`src/rtl/alarma_pkg.sv`:
```
// Shared types and default timing/source constants for the alarm speaker arbiter.
package alarma_pkg;

  typedef enum logic [1:0] {
    ST_IDLE = 2'd0,
    ST_PLAY = 2'd1,
    ST_GAP  = 2'd2
  } state_t;

  localparam int unsigned CLK_HZ   = 50_000_000;
  localparam int unsigned MIN_PLAY = 100_000_000;
  localparam int unsigned MAX_PLAY = 1_500_000_000;
  localparam int unsigned GAP      = 25_000_000;

  localparam int unsigned SRC_BOMBA       = 0;
  localparam int unsigned SRC_TANQUE_BAJO = 1;
  localparam int unsigned SRC_TANQUE_ALTO = 2;

endpackage

```
`src/rtl/alarma_arbitro_prio_enc.sv`:
```
// Lowest-index-first priority encoder returning {valid, index}.
module prio_enc #(
  parameter int unsigned W  = 4,
  parameter int unsigned IW = 2
) (
  input  logic [W-1:0]  vec_i,
  output logic          valid_o,
  output logic [IW-1:0] idx_o
);

  always_comb begin
    valid_o = 1'b0;
    idx_o   = '0;
    for (int unsigned i = 0; i < W; i++) begin
      if (vec_i[i] && !valid_o) begin
        valid_o = 1'b1;
        idx_o   = i[IW-1:0];
      end
    end
  end

endmodule

```
`src/rtl/alarma_arbitro.sv`:
```
// Fixed-priority speaker arbiter with minimum/maximum play time, inter-grant gap
// and per-source timeout masking.
module alarma_arbitro #(
  parameter int unsigned N_SRC    = 4,
  parameter int unsigned MIN_PLAY = alarma_pkg::MIN_PLAY,
  parameter int unsigned MAX_PLAY = alarma_pkg::MAX_PLAY,
  parameter int unsigned GAP      = alarma_pkg::GAP
) (
  input  logic                       clk,
  input  logic                       rst,
  input  logic [N_SRC-1:0]           req,
  input  logic [N_SRC-1:0]           tone_in,
  input  logic                       mute,
  output logic [N_SRC-1:0]           grant,
  output logic                       spk,
  output logic                       busy,
  output logic [$clog2(N_SRC)-1:0]   active_id
);

  import alarma_pkg::*;

  localparam int unsigned IW = $clog2(N_SRC);

  state_t           state_q, state_d;
  logic [31:0]      timer_q, timer_d;
  logic [31:0]      gap_q, gap_d;
  logic [IW-1:0]    active_id_q, active_id_d;
  logic [N_SRC-1:0] mask_q, mask_d;
  logic             spk_q, spk_d;
  logic             expire;

  logic [N_SRC-1:0] eligible;
  logic [N_SRC-1:0] lower_mask;
  logic             win_valid, hi_valid;
  logic [IW-1:0]    win_idx, hi_idx;

  assign eligible = req & ~mask_q;

  always_comb begin
    lower_mask = '0;
    for (int unsigned i = 0; i < N_SRC; i++) begin
      lower_mask[i] = (i < int'(active_id_q));
    end
  end

  prio_enc #(.W(N_SRC), .IW(IW)) u_win (
    .vec_i   (eligible),
    .valid_o (win_valid),
    .idx_o   (win_idx)
  );

  prio_enc #(.W(N_SRC), .IW(IW)) u_hi (
    .vec_i   (eligible & lower_mask),
    .valid_o (hi_valid),
    .idx_o   (hi_idx)
  );

  always_ff @(posedge clk) begin
    if (rst) begin
      state_q     <= ST_IDLE;
      timer_q     <= '0;
      gap_q       <= '0;
      active_id_q <= '0;
      mask_q      <= '0;
      spk_q       <= 1'b0;
    end else begin
      state_q     <= state_d;
      timer_q     <= timer_d;
      gap_q       <= gap_d;
      active_id_q <= active_id_d;
      mask_q      <= mask_d;
      spk_q       <= spk_d;
    end
  end

  always_comb begin
    state_d     = state_q;
    timer_d     = timer_q;
    gap_d       = gap_q;
    active_id_d = active_id_q;
    expire      = 1'b0;
    case (state_q)
      ST_IDLE: begin
        if (win_valid) begin
          state_d     = ST_PLAY;
          active_id_d = win_idx;
          timer_d     = '0;
        end
      end
      ST_PLAY: begin
        timer_d = timer_q + 32'd1;
        if (timer_q == MAX_PLAY - 1) begin
          state_d = ST_GAP;
          gap_d   = '0;
          expire  = 1'b1;
        end else if ((timer_q >= MIN_PLAY - 1) && (!req[active_id_q] || hi_valid)) begin
          state_d = ST_GAP;
          gap_d   = '0;
        end
      end
      ST_GAP: begin
        gap_d = gap_q + 32'd1;
        if (gap_q == GAP - 1) begin
          if (win_valid) begin
            state_d     = ST_PLAY;
            active_id_d = win_idx;
            timer_d     = '0;
          end else begin
            state_d = ST_IDLE;
          end
        end
      end
      default: state_d = ST_IDLE;
    endcase
  end

  // A low request clears its mask bit even on the cycle the timeout sets it.
  always_comb begin
    mask_d = mask_q;
    if (expire) mask_d[active_id_q] = 1'b1;
    mask_d = mask_d & req;
  end

  always_comb begin
    grant = '0;
    if (state_q == ST_PLAY) grant[active_id_q] = 1'b1;
    busy  = (state_q == ST_PLAY);
    spk_d = (state_q == ST_PLAY) && tone_in[active_id_q] && !mute;
  end

  assign spk       = spk_q;
  assign active_id = active_id_q;

endmodule
```
`config.mk`:
```
export PLATFORM = ihp-sg13g2
export DESIGN_NAME = alarma_arbitro
export DESIGN_NICKNAME = d
export VERILOG_FILES = /design/src/rtl/alarma_pkg.sv /design/src/rtl/alarma_arbitro_prio_enc.sv /design/src/rtl/alarma_arbitro.sv
export SDC_FILE = /design/constraint.sdc
export NUM_CORES = 1
export LEC_CHECK = 0
export BUFFER_PORTS_ARGS = -buffer_cell sg13g2_buf_2
export CAP_MARGIN = 20
export CELL_PAD_IN_SITES_DETAIL_PLACEMENT = 0
export CELL_PAD_IN_SITES_GLOBAL_PLACEMENT = 1
export CORE_ASPECT_RATIO = 2
export CORE_UTILIZATION = 50
export CTS_CLUSTER_DIAMETER = 150
export DETAILED_ROUTE_END_ITERATION = 8
export PLACE_DENSITY = 0.85
export SLEW_MARGIN = 20
export SYNTH_ARGS = -nofsm -noshare
export SYNTH_HDL_FRONTEND = slang
export SYNTH_SLANG_ARGS = --single-unit
```
`constraint.sdc`:
```
create_clock -name clk -period 1.6 [get_ports clk]
set_input_delay 0.48 -clock clk [delete_from_list [all_inputs] [get_ports clk]]
set_output_delay 0.48 -clock clk [all_outputs]
set_load 0.05 [all_outputs]
```
==> results of run 1 <==
==> state kept, by name, summed over array words and instances, names as in the netlist <==
register   cells
active_id      2
gap_q         32
timer_q       32
spk            1
state_q        2
mask_q         4
==> critical path: cells and delay by family (launching register included) <==
kind / cells / cell delay (ps)
AO/OA/AOI/OAI: 1 / 130
buffers and inverters: 3 / 310
flip-flops: 1 / 180
multiplexers: 1 / 190
AND/OR/NAND/NOR: 4 / 630
==> report_power, final <==
group,total (W),switching (W),internal [W]
Clock,0.00213,0.000626,0.00151
Combinational,0.000212,0.000142,0.0000704
Sequential,0.00250,0.00000937,0.00249
==> stage by stage <==
| step | setup TNS (ps) | setup slack [ps] | std cells | hold WS (ps) |
|---|---|---|---|---|
| floorplan | -1.04 | -0.519 | 609 | 262 |
| detailed placement | -1490 | -103 | 679 | 280 |
| global placement | -371 | -64.4 | 679 | 275 |
| CTS | 0 | 19.4 | 703 | 283 |
| finish | 0 | 37.4 | 711 | 287 |
| global route | -123 | -62.8 | 711 | 283 |
==> layout make-up <==
class / instances / area, um^2
clock buffer: 17 / 749
clock inverter: 7 / 38.1
fill: 865 / 5940
inverter: 35 / 192
multi-input combinational: 384 / 3990
sequential: 73 / 3580
tie: 73 / 530
timing repair buffer: 122 / 1100
==> routing by layer <==
metal | vias up | wire, um
Metal5 | - | 3
Metal4 | 2 | 855
Metal3 | 121 | 5010
Metal2 | 1852 | 10100
Metal1 | 2214 | -
==> cells by family (layout without fill, tap and decap cells) <==
family | Yosys count | in the layout | share of synthesized area [%]
AO/OA/AOI/OAI | 112 | 112 | 12.9
multiplexers | 8 | 8 | 1.99
XOR/XNOR | 26 | 26 | 4.55
buffers and inverters | 79 | 181 | 9.00
flip-flops | 73 | 73 | 43.1
other | 1 | 73 | 0.0875
AND/OR/NAND/NOR | 238 | 238 | 28.3
==> timing repair <==
action / CTS / global route
resized for setup: 1 / 17
endpoints found under the setup margin: 3 / 50
gates cloned: 0 / 0
setup buffers: 0 / 9
pin swaps: 2 / 14
==> layout by cell type (no fill, tap or decap), types with 5 or more instances in the layout <==
| master | n |
|---|---|
| nand4_1 | 29 |
| o21ai_1 | 34 |
| xor2_1 | 18 |
| nor4_1 | 8 |
| and2_1 | 15 |
| inv_1 | 41 |
| nand2_1 | 38 |
| buf_2 | 34 |
| a21o_1 | 7 |
| nand3b_1 | 9 |
| buf_16 | 16 |
| nand3_1 | 24 |
| tiehi | 73 |
| a21oi_1 | 63 |
| buf_8 | 8 |
| or3_1 | 8 |
| nand2b_1 | 6 |
| nor2_1 | 39 |
| nor3_1 | 17 |
| mux2_1 | 7 |
| and3_1 | 9 |
| dfrbpq_1 | 70 |
| xnor2_1 | 8 |
| nor2b_1 | 6 |
| buf_1 | 76 |
| buf_4 | 5 |
| nor4_2 | 6 |
| and4_1 | 16 |
==> worst paths after layout <==
kind | from | endpoint | slack (ps)
worst max register to register | gap_q[28] | timer_q[6] | 40
worst min-delay path | mask_q[1] | mask_q[1] | 290
worst min register to register | mask_q[1] | mask_q[1] | 290
worst max-delay path | gap_q[28] | timer_q[6] | 40
==> flow_summary.yaml, run 1 <==
outcome:
  outcome: "complete, but fails checks"
  violations: "max-fanout violations"
timing:
  max_slew_margin_pct: 89.0
  timing.final.crit_share_pct: 97.7
  drv_fanout: 1
  drv_slew: 0
  fmax_mhz: 640
  rsz0062_at_grt: "yes"
  tightest_slew_ps: 276
  hold_viol_final: 0
  fin_worst_skew_ps: 4.26
  fin_crit_ps: 1560
  setup_viol: 0
cts:
  clock-sinks: 73
  cts_buffers: 17
  clock_path_buffers: 2
  path_clk_slew_ps: 30
  root_buffer: "buf_8"
  clkLatencyLatePin_ps: 300
  htreeDepth: 4
  hold_buffers: 0
  cts_tree: "done"
route:
  vias_per_cell: 5.89
  drc_errors: 0
  vias: 4189
  dr.pass1.iters: 4
  drt_iter0_drc: 255
  routed_wl_um: 16000
  ant_nets: 0
  post_drt_wl_per_cell_um: 22.5
setup_path:
  worstPathCellList: "nor4_2, nand4_1, buf_4, nor4_2, a21oi_2, buf_8, buf_8, nor4_2, mux2_1"
  crit_path_end_kind: "register"
  path_max_fanout: 5
  ff2ff_path_depth: 9
  setup.worst_path.class: "register to register"
  crit_top_cell: "nor4_2"
  cpMaxStageDelayCell: "nor4_2"
  cp.required_ps: 1780
  cp.arrival_ps: 1740
  cp-start-kind: "register"
  crit_path_max_incr_delay_ps: 200
final_layout:
  utilization_pct: 63.2
  syn_to_final_growth_pct: 22.8
  fin_area_um2: 10200
  nets: 717
  diodes: 0
  drive_gt1_share_pct: 11.3
floorplan:
  taps: 0
  initial_core_util_pct: 51.4
  die_y_um: 217
  dieArea_um2: 27400
  die_x_um: 126
  ios: 19
  row_count: 47
  core_um2: 16100
hold_path:
  min_path_cells: 2
  hp-class: "register to register"
pwr:
  power_w: 0.00484
  p_per_area_nw_per_um2: 476
  leakage_nw: 421
  ir_drop_mv: 4.50
logic_synthesis:
  synthCells: 537
  synth_commonest_cells: "dfrbpq_1, a21oi_1, nor2_1"
  synthFlopType: "dfrbpq_1"
  synthTopCellsByArea: "dfrbpq_1, a21oi_1, nand4_1"
  synth.distinct_cells: 36
  seq_area_frac_synth_pct: 43.1
  ys_ff_latch: 73
  syn_avg_cell_area_um2: 15.4
  synthesis.area_um2: 8290
  synth.top_cell.area_share_pct: 43.1
  synth.most_common_cell: "dfrbpq_1"
  yosys.area.top_type: "dfrbpq_1"
  ys_warn_count: 1
global_routing:
  busiest_layer: "Metal2"
  grt_antenna_before_repair: 0
  grt_max_degree: 17
  grt_use_metal2_pct: 26.2
  metal4_usage_pct: 0.235
  grt_pass1_wl_um: 25800
  grt_pass1_vias: 4037
  grt_use_metal3_pct: 9.33
  grt_usage_pct: 8.45
  grt.overflow.total: 0
placed_design:
  globalplace.congestion: 0.443
  port_buffers: 18
  post_dp_cell_area_um2: 9250
  hpwl_um: 12700
job:
  maxCapViolations: 0
(Power assumes the default switching activity.)
==> run 2, diff against run 1 <==
--- a/config.mk
+++ b/config.mk
@@ -14,6 +14,7 @@
 export CTS_CLUSTER_DIAMETER = 150
 export DETAILED_ROUTE_END_ITERATION = 8
 export PLACE_DENSITY = 0.85
+export RECOVER_POWER = 100
 export SLEW_MARGIN = 20
 export SYNTH_ARGS = -nofsm -noshare
 export SYNTH_HDL_FRONTEND = slang
==> run 2 against run 1 <==
Effect of this change: the flow still finishes with violations (max-fanout violations); clock skew increased by 1.4 ps; register-to-register slack about the same; flip-flop and latch count unchanged; cell area hardly changed; routed wire length is essentially flat; largest power group unchanged; critical path depth unchanged; first-iteration DRC count grew 2.4%; count of clock-buffer cells in the layout stayed put; sequential power about the same; total power about the same; sequential share of layout area barely moved.
==> flow_summary.yaml, run 2 (same netlist as run 1, synthesis figures left out) <==
timing:
  fmax_mhz: 638
  fin_worst_skew_ps: 5.66
  drv_slew: 0
  postLayoutSetupSlackWorst_ps: 33.0
  setup_viol: 0
  max_slew_margin_pct: 89.5
  drv_fanout: 1
  rsz0062_at_grt: "yes"
  fin_crit_ps: 1570
  timing.final.crit_share_pct: 97.9
  tightest_slew_ps: 264
  hold_viol_final: 0
route:
  drc_errors: 0
  post_drt_wl_per_cell_um: 22.5
  dr.pass1.iters: 4
  routed_wl_um: 16000
  ant_nets: 0
  drt_iter0_drc: 261
  vias: 4207
  vias_per_cell: 5.92
floorplan:
  ios: 19
  taps: 0
  die_x_um: 126
  core_um2: 16100
  initial_core_util_pct: 51.4
  dieArea_um2: 27400
  die_y_um: 217
  row_count: 47
pwr:
  leakage_nw: 421
  p_per_area_nw_per_um2: 476
  ir_drop_mv: 4.50
final_layout:
  reg_top3: "gap_q x32, timer_q x32, mask_q x4"
  diodes: 0
  seqCellArea_um2: 3580
  drive_gt1_share_pct: 10.8
  nets: 717
  fin_cells: 711
  utilization_pct: 63.1
  multi_input_area_um2: 3990
  layout_common_cells: "buf_1, tiehi, dfrbpq_1, a21oi_1, inv_1"
  fillers: 864
  final_common_cell: "buf_1"
  syn_to_final_growth_pct: 22.7
global_routing:
  grt_pass1_wl_um: 25800
  grt_usage_pct: 8.45
  grt_pass1_vias: 4037
  grt_antenna_before_repair: 0
  grt.overflow.total: 0
  grt_max_degree: 17
outcome:
  outcome: "complete, but fails checks"
  violations: "max-fanout violations"
setup_path:
  cp.arrival_ps: 1750
  cp_num_buf_inv: 3
  reg2reg_slack_ps: 30
  crit_family: "simple AND/OR/NAND/NOR gates"
  setup.worst_path.class: "register to register"
  worstPathCellList: "nor4_2, nand4_1, buf_4, nor4_2, a21oi_2, buf_8, buf_8, nor4_2, mux2_1"
  path_max_fanout: 5
  crit_path_end_kind: "register"
  cpMaxStageDelayCell: "nor4_2"
  crit_path_max_incr_delay_ps: 200
  crit_top_cell: "nor4_2"
  cp.required_ps: 1780
  r2r-start: "gap_q[28]"
  cp-start-kind: "register"
  startpoint: "gap_q[28]"
cts:
  clock_path_buffers: 2
  htreeDepth: 4
  root_buffer: "buf_8"
  cts_tree: "done"
  path_clk_slew_ps: 30
  hold_buffers: 0
  clock-sinks: 73
  clkLatencyLatePin_ps: 300
  cts_buffers: 17
hold_path:
  min_from: "mask_q[1]"
  hp-class: "register to register"
placed_design:
  globalplace.congestion: 0.443
  hpwl_um: 12700
  dp_cells: 679
  dp_slack_ps: -103
  port_buffers: 18
job:
  maxCapViolations: 0
run 2: changes by cell type in the layout (fill, tap and decap cells not counted):
cell	change
buf_1	+3
buf_2	-3
run 2: repair_timing:
item                       in CTS  in global routing
resized for setup               1                 17
pin swaps                       2                 14
setup buffers                   0                  9
setup endpoints to repair       3                 50
run 2: worst register-to-register path, stage by stage, from the launching register on:
cell      delay (ps)
dfrbpq_2         180
nor4_2           140
nand4_1          160
buf_4            120
nor4_2           200
a21oi_2          140
buf_8            110
buf_8             80
nor4_2           130
mux2_1           190
run 2: through the flow:
step	hold slack (ps)	power (W)	setup TNS [ps]	area, um^2
after floorplan	262	0.00266	-1.04	8810
after global placement	275	0.00272	-371	9250
after detailed placement	280	0.00272	-1490	9250
after CTS	283	0.00487	0	10000
after global routing	283	0.00498	-123	10200
final	287	0.00484	0	10200
run 2: final cells by class:
| cell class | count | area share, % |
|---|---|---|
| clock inverters | 7 | 0.374 |
| multi-input cells | 384 | 39.2 |
| flip-flops and latches | 73 | 35.2 |
| inverters | 35 | 1.89 |
| repair buffers | 122 | 10.7 |
| clock buffers | 17 | 7.36 |
| tie cells | 73 | 5.21 |
run 2: worst paths after layout:
check | to | depth (start not counted)
worst max register to register | timer_q[6] | 9
worst min-delay path | mask_q[1] | 2
worst max-delay path | timer_q[6] | 9
worst min register to register | mask_q[1] | 2
run 2: per-layer routing:
layer	global-route usage, %	routed length (um)
Metal2	26.2	9810
Metal3	9.33	5060
Metal4	0.235	1160
Metal5	0	0
run 2: where the power goes:
group / internal, W / switching, W
clock: 0.00151 / 0.000624
combinational: 0.0000695 / 0.000141
sequential: 0.00249 / 0.00000948
total: 0.00406 / 0.000775
==> run 3, diff against run 2 <==
--- a/config.mk
+++ b/config.mk
@@ -5,17 +5,19 @@
 export SDC_FILE = /design/constraint.sdc
 export NUM_CORES = 1
 export LEC_CHECK = 0
-export BUFFER_PORTS_ARGS = -buffer_cell sg13g2_buf_2
 export CAP_MARGIN = 20
 export CELL_PAD_IN_SITES_DETAIL_PLACEMENT = 0
 export CELL_PAD_IN_SITES_GLOBAL_PLACEMENT = 1
 export CORE_ASPECT_RATIO = 2
-export CORE_UTILIZATION = 50
+export CORE_UTILIZATION = 51
 export CTS_CLUSTER_DIAMETER = 150
 export DETAILED_ROUTE_END_ITERATION = 8
+export DONT_BUFFER_PORTS = 1
+export GPL_ROUTABILITY_DRIVEN = 0
 export PLACE_DENSITY = 0.85
 export RECOVER_POWER = 100
 export SLEW_MARGIN = 20
 export SYNTH_ARGS = -nofsm -noshare
 export SYNTH_HDL_FRONTEND = slang
+export SYNTH_HIERARCHICAL = 1
 export SYNTH_SLANG_ARGS = --single-unit
==> run 3 against run 2 <==
Effect of this change: the run still ends with max-fanout violations unresolved; critical path type unchanged; clock power about the same; utilization decreased by 0.56 points; setup slack improved by 13 ps; largest cell class unchanged; critical endpoint is now gap_q[10].
==> flow_summary.yaml, run 3 <==
route:
  dr_wl_metal4_um: 1580
  routed_wl_um: 19100
  vias: 5021
  post_drt_wl_per_cell_um: 24.4
  wl_metal3_um: 5740
  dr.pass1.iters: 4
  vias_per_cell: 6.42
  drc_errors: 0
  drt_iter0_drc: 366
  ant_nets: 0
  metal2_length_um: 11800
global_routing:
  grt_antenna_before_repair: 0
  grt_pass1_wl_um: 30200
  grt_usage_pct: 9.13
  grt_max_degree: 51
  grt.overflow.total: 0
  grt_pass1_vias: 4511
setup_path:
  path_max_fanout: 6
  cp.required_ps: 1740
  reg2reg_slack_ps: 50
  crit_family: "buffers and inverters"
  rr_endpoint: "gap_q[10]"
  path_depth: 9
  r2r-start: "timer_q[27]"
  cpMaxStageDelayCell: "dfrbpq_1"
  crit_path_end_kind: "register"
  worstPathCellList: "buf_2, nor3_1, and3_1, o21ai_1, buf_2, a22oi_1, buf_1, nand2_2, a221oi_1"
  crit_top_cell: "buf_2"
  ff2ff_path_depth: 9
  setup.worst_path.class: "register to register"
  crit_path_max_incr_delay_ps: 210
  cp_num_buf_inv: 3
  cp-start-kind: "register"
  cp.arrival_ps: 1690
cts:
  clock_path_buffers: 2
  path_clk_slew_ps: 30
  clock-sinks: 73
  clkLatencyLatePin_ps: 300
  htreeDepth: 4
  cts_buffers: 17
  cts_tree: "done"
  hold_buffers: 0
  root_buffer: "buf_8"
placed_design:
  dp_slack_ps: -239
  port_buffers: 0
  hpwl_um: 14700
final_layout:
  syn_to_final_growth_pct: 19.5
  nets: 788
  final_common_cell: "buf_1"
  drive_gt1_share_pct: 11.1
  reg_top3: "gap_q x32, timer_q x32, mask_q x4"
  fillers: 950
  diodes: 0
  layout_common_cells: "buf_1, tiehi, dfrbpq_1, a21oi_1, inv_1"
logic_synthesis:
  syn_avg_cell_area_um2: 14.6
  ys_warn_count: 5
  synthesis.area_um2: 9170
  synthCells: 629
timing:
  timing.final.crit_share_pct: 97.1
  postLayoutSetupSlackWorst_ps: 46.2
  setup_viol: 0
  max_slew_margin_pct: 87.3
  fin_worst_skew_ps: 11.3
  fmax_mhz: 644
  drv_slew: 0
  hold_viol_final: 0
  fin_crit_ps: 1550
  tightest_slew_ps: 318
  rsz0062_at_grt: "yes"
  drv_fanout: 1
floorplan:
  initial_core_util_pct: 52.4
  die_x_um: 130
  row_count: 49
  ios: 19
  die_y_um: 225
  taps: 0
  dieArea_um2: 29200
  core_um2: 17500
hold_path:
  min_to: "timer_q[1]"
  min_from: "rst"
  hp-class: "primary input to register"
  min_path_cells: 1
pwr:
  power_w: 0.00487
  leakage_nw: 460
  ir_drop_mv: 8.47
  p_per_area_nw_per_um2: 445
job:
  maxCapViolations: 0
outcome:
  outcome: "complete, but fails checks"
  violations: "max-fanout violations"
-- run 3: worst max-delay path by stage --
stage	slack (ps)	to	startpoint
3_5_place_dp	-240	gap_q[16]	req[1]
2_1_floorplan	70	gap_q[22]	req[1]
6_report	50	gap_q[10]	timer_q[27]
5_1_grt	-40	gap_q[16]	timer_q[21]
3_3_place_gp	-60	timer_q[25]	req[2]
4_1_cts	10	grant[2]	state_q[0]
-- run 3: cell type report --
cell class / count / area, um^2 / share of cell area [%]
Multi-Input combinational cell: 447 / 4700 / 42.8
Sequential cell: 73 / 3580 / 32.7
Timing Repair Buffer: 121 / 1120 / 10.2
Clock buffer: 17 / 749 / 6.84
Tie cell: 74 / 537 / 4.90
Inverter: 43 / 236 / 2.15
Clock inverter: 7 / 38.1 / 0.348
-- run 3: worst reg2reg max path, stage delays in order (launching register included) --
cell and delay (ps):
dfrbpq_1 210, buf_2 110, nor3_1 110, and3_1 140, o21ai_1 50, buf_2 100
a22oi_1 140, buf_1 210, nand2_2 150, a221oi_1 190
-- run 3: routing by layer --
metal   up-vias  share of wire (%)  track usage, %
Metal5        -                  0               0
Metal2     2277                 62            29.0
Metal1     2519                  -               -
Metal4        0                8.3           0.767
Metal3      225                 30            9.52
-- run 3: through the flow --
step | hold slack (ps) | area [um^2] | cells | setup TNS [ps] | utilization [%]
4_1_cts | 212 | 10800 | 771 | 0 | 61.7
5_1_grt | 207 | 11000 | 782 | -273 | 62.6
2_1_floorplan | 265 | 9700 | 701 | 0 | -
3_3_place_gp | 281 | 10000 | 745 | -1330 | 57.1
6_report | 235 | 11000 | 782 | 0 | 62.6
3_5_place_dp | 296 | 10000 | 746 | -2910 | 57.2
-- run 3: repair_timing --
action | in CTS | in global routing
pin swaps | 2 | 10
endpoints found under the setup margin | 14 | 36
gates resized for setup | 4 | 19
setup buffers | 1 | 11
-- run 3: report_power, final --
part           internal, W  switching [W]  total (W)
sequential         0.00248     0.00000809    0.00249
clock              0.00151       0.000649    0.00216
combinational    0.0000871       0.000138   0.000225
total              0.00408       0.000795    0.00487
